## src/rtl/irq_ctrl_pkg.sv

```systemverilog
// Shared constants for the interrupt controller: register map, trigger
// encodings and FSM state type.
package irq_ctrl_pkg;

  localparam logic [1:0] IRQ_ADDR_TRIG    = 2'd0;
  localparam logic [1:0] IRQ_ADDR_ENABLE  = 2'd1;
  localparam logic [1:0] IRQ_ADDR_PENDING = 2'd2;
  localparam logic [1:0] IRQ_ADDR_INSERV  = 2'd3;

  localparam logic IRQ_TRIG_LEVEL = 1'b0;
  localparam logic IRQ_TRIG_EDGE  = 1'b1;

  localparam logic ENABLE  = 1'b1;
  localparam logic DISABLE = 1'b0;

  typedef enum logic [1:0] {
    IRQ_ST_IDLE    = 2'd0,
    IRQ_ST_REQ     = 2'd1,
    IRQ_ST_SERVICE = 2'd2
  } irq_state_e;

endpackage

```

## src/rtl/irq_sync.sv

```systemverilog
// Single-bit 2-flop synchroniser with a trailing delay flop for edge detect.
module irq_sync (
  input  logic clk,
  input  logic reset,
  input  logic din,
  output logic level,
  output logic rise
);

  logic s1, s2, s3;

  // s1/s2 resolve metastability; s3 is the previous s2 for rise detection
  always_ff @(posedge clk) begin
    if (reset) begin
      s1 <= 1'b0;
      s2 <= 1'b0;
      s3 <= 1'b0;
    end else begin
      s1 <= din;
      s2 <= s1;
      s3 <= s2;
    end
  end

  assign level = s2;
  assign rise  = s2 & ~s3;

endmodule

```

## src/rtl/irq_ctrl.sv

```systemverilog
// Interrupt controller: synchronises sources, latches pending bits, picks
// the lowest-index enabled candidate and runs one request at a time through
// REQ -> SERVICE -> IDLE.
module irq_ctrl
  import irq_ctrl_pkg::*;
#(
  parameter int IRQ_CH = 8,
  parameter int VEC_W  = 3
) (
  input  logic              clk,
  input  logic              reset,
  input  logic [IRQ_CH-1:0] irq_src,
  input  logic              cfg_we,
  input  logic [1:0]        cfg_addr,
  input  logic [IRQ_CH-1:0] cfg_wdata,
  output logic [IRQ_CH-1:0] cfg_rdata,
  input  logic              int_ack,
  input  logic              int_eoi,
  output logic [IRQ_CH-1:0] irq,
  output logic [VEC_W-1:0]  int_vec,
  output logic              int_busy
);

  localparam logic [IRQ_CH-1:0] ONE = {{(IRQ_CH-1){1'b0}}, 1'b1};

  irq_state_e        state, state_n;
  logic [IRQ_CH-1:0] trig, enable, pending, inserv;
  logic [IRQ_CH-1:0] lvl, rise, cand, pending_n, w1c, ack_clr, vec_oh;
  logic [IRQ_CH-1:0] irq_n;
  logic [VEC_W-1:0]  vec_n, sel_idx;
  logic              sel_vld, ack_take, eoi_take;

  for (genvar g = 0; g < IRQ_CH; g++) begin : g_sync
    irq_sync u_sync (
      .clk   (clk),
      .reset (reset),
      .din   (irq_src[g]),
      .level (lvl[g]),
      .rise  (rise[g])
    );
  end

  assign cand     = pending & enable & ~inserv;
  assign vec_oh   = ONE << int_vec;
  assign int_busy = (state != IRQ_ST_IDLE);

  // lowest index wins: scan downward so the last hit is the smallest index
  always_comb begin
    sel_vld = 1'b0;
    sel_idx = '0;
    for (int i = IRQ_CH - 1; i >= 0; i--) begin
      if (cand[i]) begin
        sel_vld = 1'b1;
        sel_idx = VEC_W'(i);
      end
    end
  end

  // next-state and registered-output values for the request FSM
  always_comb begin
    state_n  = state;
    irq_n    = irq;
    vec_n    = int_vec;
    ack_take = 1'b0;
    eoi_take = 1'b0;
    case (state)
      IRQ_ST_IDLE: begin
        if (sel_vld) begin
          state_n = IRQ_ST_REQ;
          vec_n   = sel_idx;
          irq_n   = ONE << sel_idx;
        end
      end
      IRQ_ST_REQ: begin
        // ack beats a simultaneous withdrawal
        if (int_ack) begin
          ack_take = 1'b1;
          irq_n    = '0;
          state_n  = IRQ_ST_SERVICE;
        end else if (!(pending[int_vec] && enable[int_vec])) begin
          irq_n   = '0;
          state_n = IRQ_ST_IDLE;
        end
      end
      IRQ_ST_SERVICE: begin
        if (int_eoi) begin
          eoi_take = 1'b1;
          state_n  = IRQ_ST_IDLE;
        end
      end
      default: begin
        state_n = IRQ_ST_IDLE;
        irq_n   = '0;
      end
    endcase
  end

  // pending: level channels follow s2; edge channels set on rise, clear on
  // ack or W1C, with set winning a same-cycle race
  always_comb begin
    w1c     = (cfg_we && cfg_addr == IRQ_ADDR_PENDING) ? cfg_wdata : '0;
    ack_clr = ack_take ? vec_oh : '0;
    pending_n = '0;
    for (int i = 0; i < IRQ_CH; i++) begin
      if (trig[i] == IRQ_TRIG_EDGE)
        pending_n[i] = rise[i] | (pending[i] & ~(w1c[i] | ack_clr[i]));
      else
        pending_n[i] = lvl[i];
    end
  end

  // state, outputs and configuration registers
  always_ff @(posedge clk) begin
    if (reset) begin
      state   <= IRQ_ST_IDLE;
      irq     <= '0;
      int_vec <= '0;
      trig    <= '0;
      enable  <= '0;
      pending <= '0;
      inserv  <= '0;
    end else begin
      state   <= state_n;
      irq     <= irq_n;
      int_vec <= vec_n;
      pending <= pending_n;
      if (cfg_we && cfg_addr == IRQ_ADDR_TRIG)   trig   <= cfg_wdata;
      if (cfg_we && cfg_addr == IRQ_ADDR_ENABLE) enable <= cfg_wdata;
      if (ack_take)      inserv <= vec_oh;
      else if (eoi_take) inserv <= '0;
    end
  end

  // combinational register read
  always_comb begin
    case (cfg_addr)
      IRQ_ADDR_TRIG:    cfg_rdata = trig;
      IRQ_ADDR_ENABLE:  cfg_rdata = enable;
      IRQ_ADDR_PENDING: cfg_rdata = pending;
      default:          cfg_rdata = inserv;
    endcase
  end

endmodule
```

## config.mk

```make
export PLATFORM = asap7
export DESIGN_NAME = irq_ctrl
export DESIGN_NICKNAME = d
export VERILOG_FILES = /design/src/rtl/irq_ctrl_pkg.sv /design/src/rtl/irq_sync.sv /design/src/rtl/irq_ctrl.sv
export SDC_FILE = /design/constraint.sdc
export NUM_CORES = 1
export LEC_CHECK = 0
export BUFFER_PORTS_ARGS = -buffer_cell BUFx2_ASAP7_75t_R
export CAP_MARGIN = 5
export CORE_ASPECT_RATIO = 1.1
export CORE_UTILIZATION = 50
export CORNER = WC
export DETAILED_ROUTE_END_ITERATION = 10
export PLACE_DENSITY = 0.82
export SYNTH_ARGS = -nofsm -noshare
export SYNTH_HDL_FRONTEND = slang
export SYNTH_HIERARCHICAL = 1
export SYNTH_MINIMUM_KEEP_SIZE = 0
export SYNTH_SLANG_ARGS = --single-unit
```

## constraint.sdc

```tcl
# times in ps, capacitances in fF
create_clock -name clk -period 380 [get_ports clk]
set_input_delay 95 -clock clk [delete_from_list [all_inputs] [get_ports clk]]
set_output_delay 95 -clock clk [all_outputs]
set_load 3 [all_outputs]
```

==> results.cfg, run 1 <==
[min_path]
holdPathEnd = g_sync[1].u_sync/s1
min_from = irq_src[1]
hold_class = input port to flip-flop
hold_depth = 2

[place]
place_congestion = 0.561
dp_slack_ps = -45.8
placed_cell_area_um2 = 57.1
io_buffers = 42
post-dp-hpwl_um = 725
dp_cells = 547

[floorplanning]
die-area_um2 = 146
start_util_pct = 51.9
fp.coreArea_um2 = 98.1
num_rows = 38
die_y_um = 12.6
die_w_um = 11.6
num_io_pins = 43

[global_route]
grt_usage_pct = 8.17
grt-ovfl-total = 0
grt_pass1_wl_um = 1560
grt_pass1_vias = 3608
grt_max_degree = 27

[critical_path]
criticalPathCategory = flip-flop to output port
worstPathMaxFanout = 2
worst_setup_path_start_kind = flip-flop
r2r_slack_ps = -60
cp.required_ps = 285
r2r_end = irq[1]
arrival_ps = 358
r2r_cells = 8
r2r_start = pending[4]
worstSetupEndpointType = output port

[detailed_routing]
vias_per_cell = 6.52
vias = 3856
drt-initial-drc-count = 63
drtPass1Iterations = 4
final_antenna_net_count = 0
drc = 0
wl_per_cell_um = 1.64
drt_wl_total_um = 969

[flow_run]
cap_violations = 0

[yosys]
synthSimpleGateAreaFrac_pct = 24.6
syn_area_um2 = 50.9
synth_compound_area_share_pct = 22.8
synth_seq_cells = 69
synth_comb_area_leader = simple AND/OR/NAND/NOR gates
ys_warn_count = 40
syn_nets = 441
synthAdderAreaFrac_pct = 0
netlist-cell-type-count = 28
synthCells = 418
synth_seq_area_share_pct = 39.5
synth_xor_area_share_pct = 0
avgSynthCellArea_um2 = 0.122

[timing]
worst_slack_ps = -73.3
maxSlewViolCount = 0
worst_pin_slew_ps = 116
hold_viol_final = 0
min_period_over_period_pct = 119
setup_viol = 21
fmax_ghz = 2.21
max_slew_margin_pct = 63.7
rsz0062_at_grt = true
period_minus_slack_ps = 453
skew_ps = 9.71

[clock_network]
clock-sinks = 69
clk_pin_slew_ps = 56
ctsHoldBuffers = 0
ctsHtreeMaxLevel = 3
cts_root_buf = BUFx2
clk_latency_ps = 98
clk_path_buf_depth = 2
cts_buffers = 9
cts_tree = done

[finish]
fin_nets = 533
drive_gt1_share_pct = 44.7
area_delta_synth_final_pct = 21.9
design_area_um2 = 62.0
n_antenna_cell = 0
fin_cells = 591

[pwr]
cellPowerDensity_nw_per_um2 = 5830
p_total_mw = 0.362
vdd_drop_max_mv = 2.47
p_leak_nw = 881

[run_status]
status = finished, violations left
violations = negative setup slack
-- power by group --
group	internal, mW	switching, mW
clock network	0.0649	0.0593
logic	0.0296	0.0271
registers	0.175	0.00483
-- registers in the layout, indices dropped and copies added, names as in the netlist --
register             cells
enable                   8
g_sync.u_sync/level      8
g_sync.u_sync/s1         8
g_sync.u_sync/s3         8
inserv                   8
irq                      8
pending                  8
trig                     8
int_vec                  3
state                    2
-- worst max path at each step --
stage                         to  slack, ps       start
floorplan                 irq[0]        -43  int_vec[1]
global placement          irq[6]        -34  int_vec[1]
detailed placement        irq[3]        -46  int_vec[1]
CTS                 cfg_rdata[1]        -74  pending[1]
global route        cfg_rdata[3]        -92  pending[3]
finish              cfg_rdata[4]        -73  pending[4]
-- critical path: stages, from the launching register on --
cell      delay (ps)
DFFHQNx1          91
BUFx3             33
NAND2x1           12
OA211x2           54
AO21x1            36
BUFx3             33
-- what timing repair did --
item                                    4_1_cts  5_1_grt
pin swaps                                    12       12
setup buffers                                25        6
cloned                                        0        0
resized for setup                            35       11
endpoints found under the setup margin       21       24
-- synthesized netlist by cell type --
master / n / area (um2)
BUFx6f: 2 / 0.292
AOI22x1: 1 / 0.146
AOI21x1: 6 / 0.700
BUFx5: 1 / 0.117
AO22x1: 3 / 0.394
AO221x1: 17 / 2.48
NAND2x1: 28 / 2.45
OA21x2: 11 / 1.12
OAI21x1: 1 / 0.117
AO21x2: 1 / 0.102
AO32x1: 7 / 0.816
OR3x1: 10 / 0.875
AND4x1: 2 / 0.204
BUFx2: 30 / 2.19
AO21x1: 23 / 2.01
INVx4: 8 / 0.700
BUFx3: 7 / 0.612
AND2x2: 18 / 1.57
OR2x2: 7 / 0.612
AND2x4: 8 / 1.17
INVx2: 1 / 0.0583
OR4x1: 2 / 0.204
OA211x2: 30 / 3.50
AND3x1: 11 / 0.962
INVx1: 62 / 2.71
DFFHQNx1: 69 / 20.1
NOR2x1: 51 / 4.46
AOI221x1: 1 / 0.204
-- metrics by stage --
step | hold slack [ps] | setup TNS, ps | util, %
after global routing | 5.27 | -1375 | 63.3
after floorplan | 70.2 | -249 | -
after CTS | 15.3 | -1044 | 62.7
after global placement | 72.0 | -478 | 58.2
final | 18.1 | -1090 | 63.3
after detailed placement | 72.6 | -648 | 58.2
-- cell type report --
| type | instances | area (um2) |
|---|---|---|
| fillers | 507 | 36.0 |
| multi-input cells | 238 | 24.4 |
| flip-flops and latches | 69 | 20.1 |
| repair buffers | 121 | 9.89 |
| inverters | 71 | 3.56 |
| well taps | 76 | 2.22 |
| clock buffers | 15 | 1.76 |
| clock inverters | 1 | 0.0729 |
-- cell usage in the layout (no fill, tap or decap), types with 7 or more instances in the layout --
cell type / n
OR3x1: 10
INVx1: 58
AND3x1: 11
BUFx6f: 9
OA211x2: 30
AND2x2: 16
INVx4: 8
NAND2x1: 27
NOR2x1: 51
AO32x1: 7
OA21x2: 11
BUFx2: 95
AO221x1: 17
AND2x4: 10
BUFx3: 28
AO21x1: 21
DFFHQNx1: 69
-- cells by family after synthesis --
group | after synthesis
DFF | 69
buffers and inverters | 111
and+or+nand+nor | 137
AOI/OAI and AO/OA | 101
-- per-layer routing --
| metal | wire [um] | global-route usage [%] | vias up |
|---|---|---|---|
| M1 | - | - | 1544 |
| M2 | 335 | 16.6 | 2048 |
| M3 | 500 | 17.8 | 228 |
| M4 | 107 | 2.40 | 36 |
| M5 | 26 | 2.79 | 0 |
| M6 | 0 | 0 | 0 |
| M7 | 0 | 0 | - |
Power figures use the tool's default switching activity.
==> inputs of run 2 (changes only) <==
--- a/config.mk
+++ b/config.mk
@@ -14,6 +14,4 @@
 export PLACE_DENSITY = 0.82
 export SYNTH_ARGS = -nofsm -noshare
 export SYNTH_HDL_FRONTEND = slang
-export SYNTH_HIERARCHICAL = 1
-export SYNTH_MINIMUM_KEEP_SIZE = 0
 export SYNTH_SLANG_ARGS = --single-unit
==> results.cfg, run 2 <==
[run_status]
status = finished, violations left
violations = negative setup slack

[floorplanning]
num_io_pins = 43
die_y_um = 12.5
num_rows = 38
start_util_pct = 51.2
die-area_um2 = 143
die_w_um = 11.5
fp.coreArea_um2 = 97.0

[detailed_routing]
wl_per_cell_um = 1.77
drt-initial-drc-count = 96
wl_m4_um = 111
vias_per_cell = 6.55
final_antenna_net_count = 0
wl_m2_um = 375
drtPass1Iterations = 4
top_layer_used = M5
wl_m3_um = 517
drc = 0
vias = 3821
drt_wl_total_um = 1030

[finish]
nFillCells = 473
drive_gt1_share_pct = 47.9
n_antenna_cell = 0
fin_nets = 525
mostFrequentLayoutCells = BUFx2 (111), DFFHQNx1 (69), NOR2x1 (39), AO21x1 (33), NAND2x1 (32)
area_delta_synth_final_pct = 26.3
final_common_cell = BUFx2

[timing]
setup_viol = 22
hold_viol_final = 0
skew_ps = 9.80
worst_pin_slew_ps = 71.6
min_period_over_period_pct = 122
max_slew_margin_pct = 77.6
rsz0062_at_grt = true
maxSlewViolCount = 0
worst_slack_ps = -83.1
hold_slack_ps = 14.0
period_minus_slack_ps = 463
fmax_ghz = 2.16

[yosys]
syn_area_um2 = 49.7
synth_seq_area_share_pct = 40.5
avgSynthCellArea_um2 = 0.125
synthCells = 396
synthFlopType = DFFHQNx1
synth_top_area_share_pct = 40.5
syn_nets = 419
synthTopCellsByCount = DFFHQNx1 (69), BUFx2 (40), NOR2x1 (39)
ys_top_cells_by_area = DFFHQNx1 (41%), NOR2x1 (6.9%), OA211x2 (6.3%)
synthArstFlopShare_pct = 0
synth_seq_cells = 69
synthMostInstantiatedCell = DFFHQNx1
yosys.area.top_type = DFFHQNx1
netlist-cell-type-count = 34
ys_warn_count = 1

[global_route]
grt_pass1_wl_um = 1630
grt_pass1_vias = 3532
grt_max_degree = 22
grt-ovfl-total = 0
grt_usage_pct = 8.89

[min_path]
hold_depth = 2
hold_class = input port to flip-flop
min_from = irq_src[6]
holdPathEnd = g_sync[6].u_sync.s1

[clock_network]
cts_root_buf = BUFx2
cts_tree = done
clock-sinks = 69
cts_buffers = 9
clk_latency_ps = 100
clk_path_buf_depth = 2
clk_pin_slew_ps = 61
ctsHtreeMaxLevel = 3

[critical_path]
worstPathMaxFanout = 4
path_common_cell = AO32x1
r2r_end = irq[4]
cp.required_ps = 456
cpMaxStageDelayCell = DFFHQNx1
worst_setup_path_start_kind = flip-flop
r2r_cells = 9
r2r_slack_ps = -83
r2r_start = pending[6]
criticalPathCategory = flip-flop to flip-flop
max_stage_delay_ps = 94
arrival_ps = 539
worstSetupEndpointType = flip-flop
crit_chain = BUFx2 -> BUFx3 -> NOR2x2 -> AO32x1 -> OR4x2 -> BUFx6f -> AOI21x1 -> AO21x1 -> AO32x1

[place]
io_buffers = 42
post-dp-hpwl_um = 732
place_congestion = 0.579

[pwr]
p_total_mw = 0.377
vdd_drop_max_mv = 2.98
cellPowerDensity_nw_per_um2 = 6010
p_leak_nw = 918

[flow_run]
cap_violations = 0
## run 2: cell types whose count changed in the layout (fill, tap and decap cells not counted), sizes merged, moves of 3 or more
cell / delta
AO21: +10
INV: -30
NAND2: +6
OA21: +10
OR3: +10
NOR3: +4
AND3: +5
NOR2: -11
AO221: -16
OR2: -5
BUF: +17
AND2: -12
OA211: -3
## run 2: layer usage
metal  track usage (%)  up-vias
M6                   0        0
M3                18.6      249
M5                2.65        0
M1                   -     1534
M4                2.83       33
M7                   0        -
M2                19.1     2005
## run 2: where the power goes
part           total [mW]  internal, mW  switching (mW)
Combinational      0.0508        0.0258          0.0243
Clock               0.148        0.0818          0.0666
Sequential          0.178         0.174         0.00328
Total               0.377         0.282          0.0942
## run 2: how the worst max path moves through the flow
stage	startpoint	endpoint	slack [ps]	cells after the start
after global routing	pending[6]	cfg_rdata[6]	-94	5
final	pending[6]	irq[4]	-83	9
after CTS	pending[3]	cfg_rdata[3]	-77	5
after floorplan	pending[6]	irq[5]	-51	7
after global placement	cfg_addr[1]	cfg_rdata[1]	-20	6
after detailed placement	pending[6]	irq[4]	-27	7
## run 2: final cells by class
cell class                      instances  area [um2]  area share, %
Multi-Input combinational cell        243        24.3           38.7
Clock buffer                           13        1.94           3.09
Inverter                               39        2.07           3.30
Clock inverter                          3       0.321          0.511
Sequential cell                        69        20.1           32.1
Timing Repair Buffer                  140        11.8           18.7
Tap cell                               76        2.22           3.53
## run 2: stage by stage
stage	setup TNS (ps)	std cells	util, %	instance area, um2	setup WS [ps]
2_1_floorplan	-525	396	-	49.9	-51.5
3_3_place_gp	-256	526	57.9	56.1	-20.4
3_5_place_dp	-320	526	57.9	56.1	-26.9
4_1_cts	-1047	572	63.5	61.6	-76.9
5_1_grt	-1673	583	64.7	62.7	-93.9
6_report	-1429	583	64.7	62.7	-83.1
## run 2: cell families (layout without fill, tap and decap cells)
logic type             Yosys count  in the layout  share of synthesized area, %
and+or+nand+nor                133            134                          24.6
AOI/OAI and AO/OA              109            109                          23.8
buffers and inverters           85            195                          11.2
DFF                             69             69                          40.5
## run 2: worst max-delay path: cells and delay by family, from the launching register on
family | cells | cell delay, ps
flip-flops | 1 | 94
AO/OA/AOI/OAI | 4 | 138
buffers and inverters | 3 | 99
AND/OR/NAND/NOR | 2 | 107
## run 2: timing repair
item                       CTS  global route
setup endpoints to repair   24            24
hold buffers                 0             0
pin swaps                   10             8
resized for setup           42             8
setup buffers               29            11
gates cloned                 1             0
==> inputs of run 3 (changes only) <==
--- a/config.mk
+++ b/config.mk
@@ -5,6 +5,7 @@
 export SDC_FILE = /design/constraint.sdc
 export NUM_CORES = 1
 export LEC_CHECK = 0
+export ABC_AREA = 1
 export BUFFER_PORTS_ARGS = -buffer_cell BUFx2_ASAP7_75t_R
 export CAP_MARGIN = 5
 export CORE_ASPECT_RATIO = 1.1
==> results.cfg, run 3 <==
[global_route]
use_m2_pct = 16.9
gr-usage-m3_pct = 18.1
grt_pass1_wl_um = 1610
gr-max-usage-layer = M3
grt_usage_pct = 8.31
grt_pass1_vias = 3625
grt-ovfl-total = 0
gr-usage-m4_pct = 2.59
grt_max_degree = 38

[timing]
worst_pin_slew_ps = 159
max_slew_margin_pct = 50.3
worst_slack_ps = -55.7
skew_ps = 10.9
maxSlewViolCount = 0
rsz0062_at_grt = true
setup_viol = 17
tns_ps = -462
min_period_over_period_pct = 115
period_minus_slack_ps = 436
hold_viol_final = 0
fmax_ghz = 2.30

[yosys]
synthMostInstantiatedCell = DFFHQNx1
syn_area_um2 = 53.6
yosys.area.top_type = DFFHQNx1
netlist-cell-type-count = 34
ys_top_cells_by_area = DFFHQNx1 (38%), NOR2x1 (6.2%), NAND2x1 (5.7%)
synthArstFlopShare_pct = 0
synth_top_area_share_pct = 37.6
synthCells = 423
syn_nets = 446
avgSynthCellArea_um2 = 0.127
synth_seq_cells = 69
ys_warn_count = 1
synthFlopType = DFFHQNx1
synth_seq_area_share_pct = 37.6
synthTopCellsByCount = DFFHQNx1 (69), INVx1 (51), NOR2x1 (38)

[detailed_routing]
wl_per_cell_um = 1.69
final_antenna_net_count = 0
vias_per_cell = 6.41
vias = 3776
drt-initial-drc-count = 73
drt_wl_total_um = 993
drtPass1Iterations = 3
drc = 0

[critical_path]
endpoint = cfg_rdata[5]
r2r_cells = 11
criticalPathCategory = flip-flop to output port
r2r_start = inserv[7]
r2r_end = irq[4]
worstPathMaxFanout = 2
cp-startpoint = pending[5]
worst_setup_path_start_kind = flip-flop
worstSetupEndpointType = output port
arrival_ps = 341
cp.required_ps = 285
r2r_slack_ps = -14

[floorplanning]
fp.coreArea_um2 = 103
start_util_pct = 51.8
die-area_um2 = 153
num_rows = 39
die_w_um = 11.9
die_y_um = 12.9
num_io_pins = 43

[finish]
area_delta_synth_final_pct = 19.2
drive_gt1_share_pct = 43.1
design_area_um2 = 63.9
final_common_cell = BUFx2
nFillCells = 542
fin_nets = 530
mostFrequentLayoutCells = BUFx2 (89), DFFHQNx1 (69), INVx1 (43), NOR2x1 (38), NAND2x1 (33)
n_antenna_cell = 0

[clock_network]
cts_buffers = 9
clk_path_buf_depth = 2
ctsHoldBuffers = 0
clk_pin_slew_ps = 56
clk_latency_ps = 98
cts_tree = done
clock-sinks = 69
ctsHtreeMaxLevel = 3
cts_root_buf = BUFx2

[place]
place_congestion = 0.558
post-dp-hpwl_um = 725
placed_cell_area_um2 = 58.1
io_buffers = 42

[pwr]
cellPowerDensity_nw_per_um2 = 5000
p_total_mw = 0.319
p_leak_nw = 891
vdd_drop_max_mv = 1.84

[min_path]
hold_class = input port to flip-flop

[run_status]
violations = negative setup slack
status = finished, violations left

[flow_run]
cap_violations = 0
==> run 3: cell types whose count changed after synthesis, moves of 5 or more <==
cell	before	now
AO21x1	34	2
OAI21x1	0	21
INVx1	32	51
AOI21x1	8	25
OA21x2	21	6
INVx2	2	13
OA211x2	27	16
BUFx2	40	31
NAND3x1	0	9
NOR2x2	1	9
AO221x1	1	7
OR2x2	2	8
AND3x1	15	10
==> run 3: cell type report <==
cell class,instances,area [um2],area share [%]
multi-input cells,246,27.1,42.4
flip-flops and latches,69,20.1,31.5
repair buffers,110,9.39,14.7
inverters,71,3.73,5.84
well taps,78,2.27,3.56
clock buffers,12,1.01,1.58
clock inverters,3,0.248,0.388
==> run 3: report_power, final <==
group	total, mW	switching [mW]	internal [mW]
registers	0.178	0.00311	0.174
logic	0.0488	0.0267	0.0214
clock network	0.0925	0.0582	0.0343
total	0.319	0.0880	0.230
==> run 3: worst min-delay path by stage <==
stage,start,to,slack [ps],depth (start not counted)
floorplan,g_sync[0].u_sync.s1,g_sync[0].u_sync.level,71,1
global placement,g_sync[4].u_sync.s1,g_sync[4].u_sync.level,72,1
detailed placement,g_sync[1].u_sync.s1,g_sync[1].u_sync.level,73,1
CTS,irq_src[5],g_sync[5].u_sync.s1,16,2
global route,irq_src[5],g_sync[5].u_sync.s1,7,2
finish,irq_src[5],g_sync[5].u_sync.s1,18,2
==> run 3: logic make-up (layout without fill, tap and decap cells) <==
family | count (synthesis) | after routing | share of synthesized area [%]
and+or+nand+nor | 151 | 151 | 28.8
buffers and inverters | 108 | 196 | 12.5
AOI/OAI and AO/OA | 95 | 95 | 21.1
DFF | 69 | 69 | 37.6
==> run 3: per-stage QoR <==
step | setup slack, ps | hold WS [ps] | util (%) | std cells
2_1_floorplan | 4.26 | 70.7 | - | 423
3_3_place_gp | -29.8 | 71.9 | 56.2 | 534
3_5_place_dp | -32.2 | 72.7 | 56.2 | 534
4_1_cts | -55.2 | 16.0 | 60.6 | 580
5_1_grt | -71.8 | 7.03 | 61.7 | 589
6_report | -55.7 | 18.0 | 61.7 | 589
==> run 3: metal layers <==
metal / wire length [um] / up-vias
M7: 0 / -
M6: 0 / 0
M5: 25 / 0
M4: 87 / 25
M3: 539 / 200
M2: 340 / 2029
M1: - / 1522
==> run 3: repair_timing <==
| action | CTS | global route |
|---|---|---|
| pin swaps | 8 | 9 |
| setup endpoints to repair | 18 | 22 |
| resized for setup | 30 | 14 |
| setup buffers | 31 | 12 |
==> run 3: worst max-delay path, stage by stage, from the launching register on <==
cell      delay (ps)
DFFHQNx1          95
INVx2             19
AO22x1            40
AO221x2           58
BUFx6f            30
